**src/rtl/ramp_waveform_generator.sv**
```systemverilog
// Multi-mode ramp source: triangle, saw-up, saw-down and single-shot triangle sweeps
// between run-time limits, with dwell at each extreme and a clamped phase accumulator.
module ramp_waveform_generator #(
  parameter int OUT_WIDTH   = 14,
  parameter int FRAC_BITS   = 20,
  parameter int STEP_WIDTH  = 32,
  parameter int DWELL_WIDTH = 16
) (
  input  logic                          clock,
  input  logic                          reset,
  input  logic                          enable,
  input  logic [1:0]                    mode,
  input  logic                          trigger,
  input  logic signed [STEP_WIDTH-1:0]  step_size,
  input  logic signed [OUT_WIDTH-1:0]   max_out,
  input  logic signed [OUT_WIDTH-1:0]   min_out,
  input  logic [DWELL_WIDTH-1:0]        dwell_cycles,
  output logic signed [OUT_WIDTH-1:0]   out,
  output logic                          sync,
  output logic                          busy,
  output logic                          period_done
);

  localparam int ACC_W = OUT_WIDTH + FRAC_BITS + 1;

  typedef enum logic [2:0] {
    IDLE,
    RISE,
    DWELL_TOP,
    FALL,
    DWELL_BOT
  } state_e;

  state_e                   state_q, state_d;
  logic signed [ACC_W-1:0]  acc_q, acc_d;
  logic [1:0]               mode_q, mode_d;
  logic [DWELL_WIDTH-1:0]   dwellCnt_q, dwellCnt_d;
  logic                     periodDone_q, periodDone_d;

  logic signed [ACC_W-1:0]  lMax, lMin, stepExt, headroom, floorroom;
  logic                     stepOk, limitsOk;
  logic signed [OUT_WIDTH:0] limSum, midPoint, outExt;

  assign lMax      = {max_out[OUT_WIDTH-1], max_out, {FRAC_BITS{1'b0}}};
  assign lMin      = {min_out[OUT_WIDTH-1], min_out, {FRAC_BITS{1'b0}}};
  assign stepExt   = {{(ACC_W-STEP_WIDTH){step_size[STEP_WIDTH-1]}}, step_size};
  assign headroom  = lMax - acc_q;
  assign floorroom = acc_q - lMin;
  // A non-positive step stalls the ramp rather than running it backwards.
  assign stepOk    = !stepExt[ACC_W-1] && (stepExt != '0);
  assign limitsOk  = max_out > min_out;

  always_ff @(posedge clock) begin
    if (reset) begin
      state_q      <= IDLE;
      acc_q        <= lMin;
      mode_q       <= 2'd0;
      dwellCnt_q   <= '0;
      periodDone_q <= 1'b0;
    end else begin
      state_q      <= state_d;
      acc_q        <= acc_d;
      mode_q       <= mode_d;
      dwellCnt_q   <= dwellCnt_d;
      periodDone_q <= periodDone_d;
    end
  end

  always_comb begin
    state_d      = state_q;
    acc_d        = acc_q;
    mode_d       = mode_q;
    dwellCnt_d   = dwellCnt_q;
    periodDone_d = 1'b0;
    if (enable) begin
      case (state_q)
        IDLE: begin
          mode_d = mode;
          if (limitsOk) begin
            case (mode)
              2'd0, 2'd1: begin
                acc_d   = lMin;
                state_d = RISE;
              end
              2'd2: begin
                acc_d   = lMax;
                state_d = FALL;
              end
              default: begin
                if (trigger) begin
                  acc_d   = lMin;
                  state_d = RISE;
                end
              end
            endcase
          end
        end
        RISE: begin
          if (limitsOk && stepOk) begin
            // Negative headroom (limit lowered mid-sweep) also lands here and clamps.
            if (headroom <= stepExt) begin
              acc_d      = lMax;
              dwellCnt_d = dwell_cycles;
              state_d    = DWELL_TOP;
            end else begin
              acc_d = acc_q + stepExt;
            end
          end
        end
        FALL: begin
          if (limitsOk && stepOk) begin
            if (floorroom <= stepExt) begin
              acc_d      = lMin;
              dwellCnt_d = dwell_cycles;
              state_d    = DWELL_BOT;
            end else begin
              acc_d = acc_q - stepExt;
            end
          end
        end
        DWELL_TOP: begin
          if (dwellCnt_q != '0) begin
            dwellCnt_d = dwellCnt_q - 1'b1;
          end else if (mode_q == 2'd1) begin
            acc_d        = lMin;
            periodDone_d = 1'b1;
            state_d      = RISE;
          end else begin
            state_d = FALL;
          end
        end
        DWELL_BOT: begin
          if (dwellCnt_q != '0) begin
            dwellCnt_d = dwellCnt_q - 1'b1;
          end else begin
            periodDone_d = 1'b1;
            case (mode_q)
              2'd2: begin
                acc_d   = lMax;
                state_d = FALL;
              end
              2'd3:    state_d = IDLE;
              default: state_d = RISE;
            endcase
          end
        end
        default: state_d = IDLE;
      endcase
    end
  end

  always_comb begin
    out         = acc_q[FRAC_BITS +: OUT_WIDTH];
    limSum      = $signed({max_out[OUT_WIDTH-1], max_out}) + $signed({min_out[OUT_WIDTH-1], min_out});
    midPoint    = limSum >>> 1;
    outExt      = $signed({out[OUT_WIDTH-1], out});
    sync        = outExt > midPoint;
    busy        = state_q != IDLE;
    period_done = periodDone_q;
  end

endmodule

```
**config.mk**
```make
export PLATFORM = asap7
export DESIGN_NAME = ramp_waveform_generator
export DESIGN_NICKNAME = d
export VERILOG_FILES = /design/src/rtl/ramp_waveform_generator.sv
export SDC_FILE = /design/constraint.sdc
export NUM_CORES = 1
export LEC_CHECK = 0
export BUFFER_PORTS_ARGS = -buffer_cell BUFx2_ASAP7_75t_R
export CAP_MARGIN = 10
export CORE_MARGIN = 1
export CORE_UTILIZATION = 50
export CORNER = BC
export CTS_BUF_LIST = BUFx8_ASAP7_75t_R
export DETAILED_ROUTE_END_ITERATION = 12
export PLACE_DENSITY_LB_ADDON = 0.15
export SLEW_MARGIN = 40
export SYNTH_ARGS = -nofsm -noshare
export SYNTH_HDL_FRONTEND = slang
export SYNTH_SLANG_ARGS = --single-unit
```
**constraint.sdc**
```tcl
# times in ps, capacitances in fF
create_clock -name clock -period 1350 [get_ports clock]
set_input_delay 67.5 -clock clock [delete_from_list [all_inputs] [get_ports clock]]
set_output_delay 67.5 -clock clock [all_outputs]
set_load 2 [all_outputs]
```
Yosys cells after proc, flatten, opt, wreduce, memory -nomap -nowiden
Index checks and enable logic that the tools add are counted.

Add/sub/neg operators: 6. Magnitude comparators: 4. Equal/unequal tests: 28. Muxes and demuxes: 36. Bitwise operators: 1. Reduce and logical (&&, ||, !) cells: 20.

Operator list (number): $mux W35 (12); $pmux W35 S5 (1); $mux W16 (5); $le A35 B32 Y1 (2); $pmux W35 S2 (1); $pmux W16 S3 (1); $add A35 B32 Y35 (1); $reduce_bool A35 Y1 (1); $sub A34 B35 Y35 (1); $sub A35 B32 Y35 (1); $sub A35 B34 Y35 (1); $gt A14 B14 Y1 (2); $mux W3 (8); $ne A3 B3 Y1 const B (7); $reduce_and A10 Y1 (2); $ne A2 B2 Y1 const B (9); $reduce_bool A16 Y1 (1); $sub A16 B1 Y16 const B (1); $add A14 B14 Y15 (1); $pmux W3 S5 (1); $reduce_and A9 Y1 (1); $reduce_and A7 Y1 (1); $eq A2 B2 Y1 const B (3); $eq A3 B2 Y1 const B (2); 22 further kinds (29).

Register bits after elaboration: 57. Input port bits: 82. Output and inout port bits: 17. Logic and storage cells: 101.

Depth between registers and ports, before layout
Gate-level depths: netlist (run 1).

Depth after elaboration: 7. Depth in mapped cells: 24. Depth with buffers taken out: 23.

Least setup slack after synthesis (run 1)
OpenSTA, ideal clock, no wires.

Path type: input to output. Start point: input min_out[0]. End point: output sync. Arrival time: 525.1 ps. Data required time: 1282.5 ps. Path slack: 757.4 ps. Stages on the path: 24. Path buffers: 1. Path through: BUFx2 -> NAND2x1 -> FAx1 -> INVx1 -> FAx1 -> MAJx2 -> MAJx2 -> MAJx2 -> MAJx2 -> MAJx2 -> MAJx2 -> MAJx2 -> MAJx2 -> INVx1 -> FAx1 -> XNOR2x2 -> NAND2x1 -> AND5x1 -> AND4x1 -> AO32x1 -> OA222x2 -> AOI21x1 -> MAJx2 -> MAJx2.

Word-level cells in the longest chain between the ends: 2.

Ends and longest elaborated chain: start, declared (line 16) `input logic signed [OUT_WIDTH-1:0] min_out,`; $add A14 B14 Y15 (line 154) `limSum = $signed({max_out[OUT_WIDTH-1], max_out}) + $signed({min_out[OUT_WIDTH-1], min_out});`; $gt A14 B14 Y1 (line 157) `sync = outExt > midPoint;`; end, declared (line 19) `output logic sync,`.

No other way between the ends.

Worst setup path in the final report (run 1)
Start point: input max_out[0]. End point: output sync.

Word-level cells in the longest chain between the ends: 2.

Ends and longest elaborated chain: start, declared (line 15) `input logic signed [OUT_WIDTH-1:0] max_out,`; $add A14 B14 Y15 (line 154); $gt A14 B14 Y1 (line 157).

No other way between the ends.

==> results.yml, run 1 <==
route:
  via_count: 16900
  drt_wl_total_um: 5410
  routedWlPerCell_um: 2.93
  ant_nets: 0
  drt_iter0_markers: 468
  firstDrtPassIters: 4
  drcViolationCount: 0
  via_per_inst: 9.13
setup_path:
  cp.arrival_ps: 574
  critPathKind: "primary input to output port"
  path_max_fanout: 9
  cp-start-kind: "primary input"
  cpPeakStageDelay_ps: 31
  r2r_slack_ps: 726
  required_ps: 1283
  crit_top_cell: "MAJx2"
  end_kind: "output port"
  cpMaxStageDelayCell: "AND5x1"
global_route:
  grt_util_m2: 0.324
  track_usage: 0.132
  use_m3: 0.269
  grt_start_max_net_pins: 48
  grt_overflow: 0
  grt_pass1_vias: 14500
  grt_pass1_wl_um: 8060
  busiest_layer: "M2"
  m4_usage: 0.0262
timing:
  holdWs_ps: 47.6
  fin_tns_setup_ps: 0
  finalCritPeriodShare: 0.475
  fin_skew_ps: 2.98
  hold_viol: 0
  setup_violations: 0
  fmax_mhz: 1560
  max_slew_margin: 0.484
  slew_violations: 0
  rsz0062_at_grt: "false"
  fin_crit_ps: 642
  worstMarginPinSlew_ps: 165
clock_tree:
  clk_latency_ps: 43
  clk_pin_slew_ps: 12
  clock_sinks: 57
  cts_setup_buffers: 0
  postCtsHoldBufs: 0
  cts_tree: "done"
  clockBufferDepth: 2
  cts_resized: 0
  cts-root-buf: "BUFx8"
  htree_levels: 3
  cts_buffers: 9
synth:
  synth.distinct_cells: 45
  seq_area_frac_synth: 0.0848
  synth_seq_cells: 57
  synth_nets: 1825
  synth_commonest_cells: "145 x XNOR2x2, 143 x BUFx2, 142 x AO21x1"
  synth_top_area_share: 0.119
  yosys.area.top_type: "XNOR2x2"
  yosysWarnings: 1
  synth.top_cells.by_area: "XNOR2x2 12%, DFFHQNx1 8.5%, MAJx2 6.4%, AO21x1 6.3%, BUFx2 5.3%"
  netlist_instances: 1735
  avgSynthCellArea_sq_um: 0.113
  netlist_area_sq_um: 196
  synthFlopType: "DFFHQNx1"
  async_flop_share: 0
  yosysMostFrequentCell: "XNOR2x2"
layout:
  multiInputGateArea_sq_um: 162
  n_antenna_cell: 0
  nNetsFinal: 1786
  drive_above_1_share: 0.472
  seqCellArea_sq_um: 16.6
  nFillCells: 2163
  synthToLayoutAreaGrowth_pct: 1.45
  design_area_sq_um: 199
  finalCoreUtilization: 0.510
power:
  power.density_nw_per_um2: 6640
  p_total_w: 0.00132
  peakVddDrop_mv: 2.11
  total_leakage_power_nw: 142
hold_path:
  hold_path.class: "primary input to register"
floorplanning:
  rows: 73
  start_util: 0.503
  die_area_sq_um: 475
  die_h_um: 21.8
  num_io_pins: 99
  die_w_um: 21.8
  core_sq_um: 390
job:
  maxCapViolCount: 0
placed_design:
  portBuffers: 98
  gp_congestion: 0.606
  dpl_cell_area_sq_um: 196
  dp_hpwl_um: 4100
run_status:
  status: "finished, final reports clean"
-- worst max-delay path, delay by kind of cell --
kind                       cells  cell delay [ps]
AOI/OAI and AO/OA              3               54
xor gates and xnor gates       1               27
adders and majority gates     13              278
buffers and inverters          4               63
and+or+nand+nor                4               79
-- flip-flops by register name (all words and copies together), names as in the netlist --
register	cells
acc_q	35
dwellCnt_q	16
mode_q	2
period_done	1
state_q	3
-- final cells by class --
type                    instances  area share
inverters                     136      0.0300
clock buffers                   9     0.00792
repair buffers                102      0.0383
multi-input cells            1390       0.815
flip-flops and latches         57      0.0836
clock inverters                 7     0.00337
well taps                     146      0.0214
-- report_power, final --
group | switching, W | internal (W) | total [W]
Clock | 0.0000345 | 0.0000338 | 0.0000684
Sequential | 0.0000659 | 0.000107 | 0.000173
Combinational | 0.000494 | 0.000585 | 0.00108
-- stage by stage --
stage	cells	worst slack, ps
final	1847	708
after detailed placement	1829	711
after global routing	1847	697
after CTS	1845	711
after global placement	1829	716
after floorplan	1735	757
-- path summary, 6_finish.rpt --
| path | startpoint | endpoint | depth (start not counted) |
|---|---|---|---|
| min reg2reg | dwellCnt_q[11] | dwellCnt_q[11] | 2 |
| max | max_out[0] | sync | 25 |
| min | mode[0] | mode_q[0] | 2 |
| max reg2reg | acc_q[1] | dwellCnt_q[0] | 15 |
-- metal layers --
layer	vias up	wire length [um]
M1	6162	-
M7	-	0
M4	120	531
M5	4	93
M2	9422	2140
M6	0	2
M3	1153	2630
-- cell families after synthesis --
kind of cell	Yosys count	share of synthesized area
and+or+nand+nor	540	0.257
adders and majority gates	103	0.0719
xor gates and xnor gates	214	0.175
DFF	57	0.0848
buffers and inverters	288	0.0879
AOI/OAI and AO/OA	533	0.323
-- cells in the final DEF (no fill, tap or decap), drive strengths merged, types with 22 or more instances in the layout --
cell type / instances
AND2: 94
AND3: 85
AND4: 42
AO21: 142
AO221: 53
AO32: 23
AOI21: 28
BUF: 111
DFFHQN: 57
INV: 143
MAJ: 95
NAND2: 74
NOR2: 42
OA21: 75
OA211: 85
OAI21: 38
OR2: 78
OR3: 65
OR4: 22
XNOR2: 149
XOR2: 65
Note: power is estimated with default switching activity, not from simulation.
==> inputs of run 2 (changes only) <==
==> constraint.sdc (replaced) <==
# times in ps, capacitances in fF
create_clock -name clock -period 618 [get_ports clock]
set_input_delay 30.9 -clock clock [delete_from_list [all_inputs] [get_ports clock]]
set_output_delay 30.9 -clock clock [all_outputs]
set_load 2 [all_outputs]
==> results.yml, run 2 (synthesis results as in run 1) <==
timing:
  max_slew_margin: 0.545
  fmax_mhz: 1780
  setup_violations: 0
  hold_viol: 0
  slew_violations: 0
  finalCritPeriodShare: 0.910
  rsz0062_at_grt: "false"
  worstMarginPinSlew_ps: 146
  fin_crit_ps: 563
  layout_setup_ws_ps: 55.4
  fin_skew_ps: 2.85
  fin_tns_setup_ps: 0
  holdWs_ps: 10.4
floorplanning:
  num_io_pins: 99
  rows: 73
  die_h_um: 21.8
  die_area_sq_um: 475
  die_w_um: 21.8
  start_util: 0.503
  core_sq_um: 390
setup_path:
  path_max_fanout: 9
  required_ps: 587
  critPathKind: "primary input to output port"
  cp-start-kind: "primary input"
  end_kind: "output port"
  cp.arrival_ps: 532
placed_design:
  dp_hpwl_um: 4170
  dpl_cell_area_sq_um: 198
  portBuffers: 98
  gp_congestion: 0.618
  place_ws_ps: 58.7
  place_inst: 1848
hold_path:
  hold_path.class: "primary input to register"
route:
  firstDrtPassIters: 6
  ant_nets: 0
  via_count: 16800
  route.m4.wl_um: 545
  drt-m2-wl_um: 2170
  drt_iter0_markers: 435
  routed-wl-m3_um: 2640
  via_per_inst: 9.03
  routedWlPerCell_um: 2.92
  drt_wl_total_um: 5450
  drcViolationCount: 0
power:
  power.density_nw_per_um2: 14500
  total_leakage_power_nw: 143
  peakVddDrop_mv: 3.73
clock_tree:
  htree_levels: 3
  clk_latency_ps: 43
  clk_pin_slew_ps: 12
  cts_tree: "done"
  cts_buffers: 9
  cts_setup_buffers: 0
  clockBufferDepth: 2
  cts-root-buf: "BUFx8"
  cts_resized: 0
  postCtsHoldBufs: 0
  clock_sinks: 57
layout:
  final_common_cell: "XNOR2x2"
  fin_cells: 1864
  drive_above_1_share: 0.477
  design_area_sq_um: 200
  nFillCells: 2180
  nNetsFinal: 1803
  regMostFlops: "acc_q"
  layout_common_cells: "145 x XNOR2x2, 142 x AO21x1, 135 x INVx1, 98 x BUFx2, 95 x MAJx2"
  synthToLayoutAreaGrowth_pct: 2.16
  reg.largest.list: "acc_q (35), dwellCnt_q (16), state_q (3)"
  n_antenna_cell: 0
  largest_reg_flops: 35
global_route:
  grt_pass1_vias: 14600
  track_usage: 0.133
  grt_overflow: 0
  grt_pass1_wl_um: 8110
  grt_start_max_net_pins: 48
run_status:
  status: "finished, final reports clean"
job:
  maxCapViolCount: 0
## run 2: metrics by stage
| step | utilization | total power [W] |
|---|---|---|
| final | 0.514 | 0.00290 |
| after global routing | 0.514 | 0.00299 |
| after CTS | 0.514 | 0.00288 |
| after detailed placement | 0.508 | 0.00273 |
| after global placement | 0.508 | 0.00272 |
| after floorplan | - | 0.00251 |
## run 2: layout make-up
cell class	count	area, sq um	area share
Multi-Input combinational cell	1390	162	0.810
Sequential cell	57	16.6	0.0830
Timing Repair Buffer	119	8.98	0.0449
Inverter	136	5.96	0.0298
Tap cell	146	4.26	0.0213
Clock buffer	10	1.75	0.00874
Clock inverter	6	0.510	0.00255
## run 2: routing by layer
layer	global-route usage	share of wire
M2	0.324	0.40
M3	0.271	0.49
M4	0.0321	0.10
M5	0.0155	0.016
M6	0	0
M7	0	0
## run 2: final timing paths
kind,startpoint,endpoint,slack (ps),depth (start not counted)
setup / recovery,max_out[0],sync,55,25
hold / removal,mode[0],mode_q[0],10,2
setup reg to reg,acc_q[4],dwellCnt_q[14],63,15
hold reg to reg,dwellCnt_q[15],dwellCnt_q[15],49,2
## run 2: worst max-delay path: stages
cell,delay (ps)
BUFx2,22
NAND2x1,16
FAx1,20
INVx1,14
FAx1,22
MAJx2,26
MAJx2,23
MAJx2,21
MAJx2,22
MAJx2,21
MAJx2,22
MAJx2,21
MAJx2,22
INVx1,10
FAx1,15
XNOR2x2,27
NAND2x1,10
AND5x1,28
AND4x1,22
AO32x1,18
OA222x2,26
AOI21x1,9
MAJx2,23
MAJx2,20
BUFx2,16
## run 2: report_power, final
| group | total (W) | switching [W] | internal, W | leakage, nW |
|---|---|---|---|---|
| Clock | 0.000152 | 0.0000731 | 0.0000787 | 1.90 |
| Sequential | 0.000344 | 0.000110 | 0.000234 | 9.19 |
| Combinational | 0.00241 | 0.00112 | 0.00129 | 132 |
| Total | 0.00290 | 0.00130 | 0.00160 | 143 |
==> inputs of run 3 (changes only) <==
--- a/config.mk
+++ b/config.mk
@@ -5,6 +5,7 @@
 export SDC_FILE = /design/constraint.sdc
 export NUM_CORES = 1
 export LEC_CHECK = 0
+export ABC_AREA = 1
 export BUFFER_PORTS_ARGS = -buffer_cell BUFx2_ASAP7_75t_R
 export CAP_MARGIN = 10
 export CORE_MARGIN = 1
==> results.yml, run 3 <==
route:
  top_layer: "M5"
  drcViolationCount: 0
  firstDrtPassIters: 3
  via_count: 18100
  drt_iter0_markers: 265
  routed-wl-m3_um: 2940
  routedWlPerCell_um: 2.37
  via_per_inst: 7.53
  drt-m2-wl_um: 2220
  drt_wl_total_um: 5690
  ant_nets: 0
  route.m4.wl_um: 398
setup_path:
  critPathKind: "register to register"
  required_ps: 649
  cp-start-kind: "register"
  end_kind: "register"
  path_max_fanout: 19
  cp.arrival_ps: 547
layout:
  fin_cells: 2399
  n_antenna_cell: 0
  reg.largest.list: "acc_q (35), dwellCnt_q (16), state_q (3)"
  final_common_cell: "INVx1"
  synthToLayoutAreaGrowth_pct: 1.91
  layout_common_cells: "318 x INVx1, 307 x NOR2x1, 271 x NAND2x1, 199 x AOI21x1, 193 x OAI21x1"
  largest_reg_flops: 35
  nNetsFinal: 2326
  drive_above_1_share: 0.259
  regMostFlops: "acc_q"
  design_area_sq_um: 239
power:
  total_leakage_power_nw: 157
  peakVddDrop_mv: 2.66
  swShare: 0.544
  p_seq_frac: 0.109
  p_int_w: 0.00102
  pwr-share-clk: 0.067
  netSwitchingPower_w: 0.00121
  power.density_nw_per_um2: 9340
  comb_power_share: 0.824
placed_design:
  gp_congestion: 0.604
  portBuffers: 98
  dpl_cell_area_sq_um: 236
  dp_hpwl_um: 4860
  place_inst: 2383
timing:
  holdWs_ps: 9.33
  max_slew_margin: 0.471
  fin_crit_ps: 516
  worstMarginPinSlew_ps: 169
  fin_tns_setup_ps: 0
  slew_violations: 0
  fmax_mhz: 1940
  hold_viol: 0
  fin_skew_ps: 3.52
  rsz0062_at_grt: "false"
  setup_violations: 0
  finalCritPeriodShare: 0.835
clock_tree:
  cts_setup_buffers: 0
  cts_tree: "done"
  clockBufferDepth: 2
  clk_latency_ps: 45
  clk_pin_slew_ps: 13
  postCtsHoldBufs: 0
  cts_resized: 0
  clock_sinks: 57
  cts-root-buf: "BUFx8"
  htree_levels: 3
  cts_buffers: 9
floorplanning:
  die_w_um: 23.6
  start_util: 0.508
  core_sq_um: 461
  num_io_pins: 99
  die_h_um: 23.6
  die_area_sq_um: 559
  rows: 79
global_route:
  track_usage: 0.122
  grt_overflow: 0
  grt_pass1_vias: 16400
  grt_pass1_wl_um: 8630
  grt_start_max_net_pins: 34
synth:
  avgSynthCellArea_sq_um: 0.105
  yosys.area.top_type: "NOR2x1"
  synth_commonest_cells: "318 x INVx1, 307 x NOR2x1, 271 x NAND2x1"
  synth.distinct_cells: 42
  synthFlopType: "DFFHQNx1"
  netlist_instances: 2238
  async_flop_share: 0
  synth_nets: 2328
  yosysMostFrequentCell: "INVx1"
  netlist_area_sq_um: 234
  synth.top_cells.by_area: "NOR2x1 11%, XOR2x2 11%, NAND2x1 10%, AOI21x1 9.9%, OAI21x1 9.6%"
  seq_area_frac_synth: 0.0710
  yosysWarnings: 1
  synth_seq_cells: 57
  synth_top_area_share: 0.115
run_status:
  status: "finished, final reports clean"
job:
  maxCapViolCount: 0
hold_path:
  hold_path.class: "primary input to register"
[run 3: final cells by class]
class | count | area (sq um)
Clock inverter | 7 | 0.671
Clock buffer | 9 | 1.57
Tap cell | 158 | 4.61
Sequential cell | 57 | 16.6
Inverter | 329 | 14.6
Multi-Input combinational cell | 1727 | 192
Timing Repair Buffer | 112 | 8.54
Fill cell | 2667 | 222
[run 3: through the flow]
step / power, W / util / setup WS (ps)
2_1_floorplan: 0.00193 / - / 178
6_report: 0.00223 / 0.518 / 102
3_3_place_gp: 0.00206 / 0.512 / 119
3_5_place_dp: 0.00208 / 0.513 / 109
5_1_grt: 0.00231 / 0.518 / 81.8
4_1_cts: 0.00223 / 0.518 / 105
[run 3: worst max-delay path, stage by stage (launching register included)]
cell and delay [ps]:
DFFHQNx1 63, NAND2x2 24, NOR2x2 21, NAND3x1 25, NOR3x1 20, FAx1 53
XOR2x2 27, OA211x2 26, NAND2x1 11, NOR2x1 10, NAND2x1 11, NOR3x1 12
NAND3x1 14, NOR3x1 15, NAND3x1 13, OAI21x1 15, INVx2 17, NAND2x2 26
OAI21x1 17, BUFx3 37, OAI21x1 12, AOI21x1 10
[run 3: path summary, 6_finish.rpt]
path                                     from             to  slack [ps]  cells past startpoint
worst max register to register       acc_q[1]  dwellCnt_q[7]         102                     21
worst min register to register  dwellCnt_q[6]  dwellCnt_q[6]          46                      3
worst min-delay path                  mode[1]      mode_q[1]           9                      2
worst max-delay path                 acc_q[1]  dwellCnt_q[7]         102                     21
[run 3: power by group through the flow]
stage	clock network, W	logic [W]	registers, W
after floorplan	0	0.00173	0.000200
after global placement	0	0.00182	0.000247
after detailed placement	0	0.00183	0.000248
after global routing	0.000155	0.00191	0.000246
final	0.000149	0.00184	0.000243
after CTS	0.000150	0.00183	0.000243
[run 3: logic make-up after synthesis]
logic type / share of synthesized area
buffers and inverters: 0.109
adder cells (fa/ha/maj): 0.0243
flip-flops: 0.0710
AND/OR/NAND/NOR: 0.345
XOR/XNOR: 0.142
AO/OA/AOI/OAI: 0.309
[run 3: routing by layer]
layer  vias up  track usage
M7           -            0
M6           0            0
M5           0       0.0218
M4          95       0.0201
M3         817        0.265
M2       10000        0.279
M1        7127            -
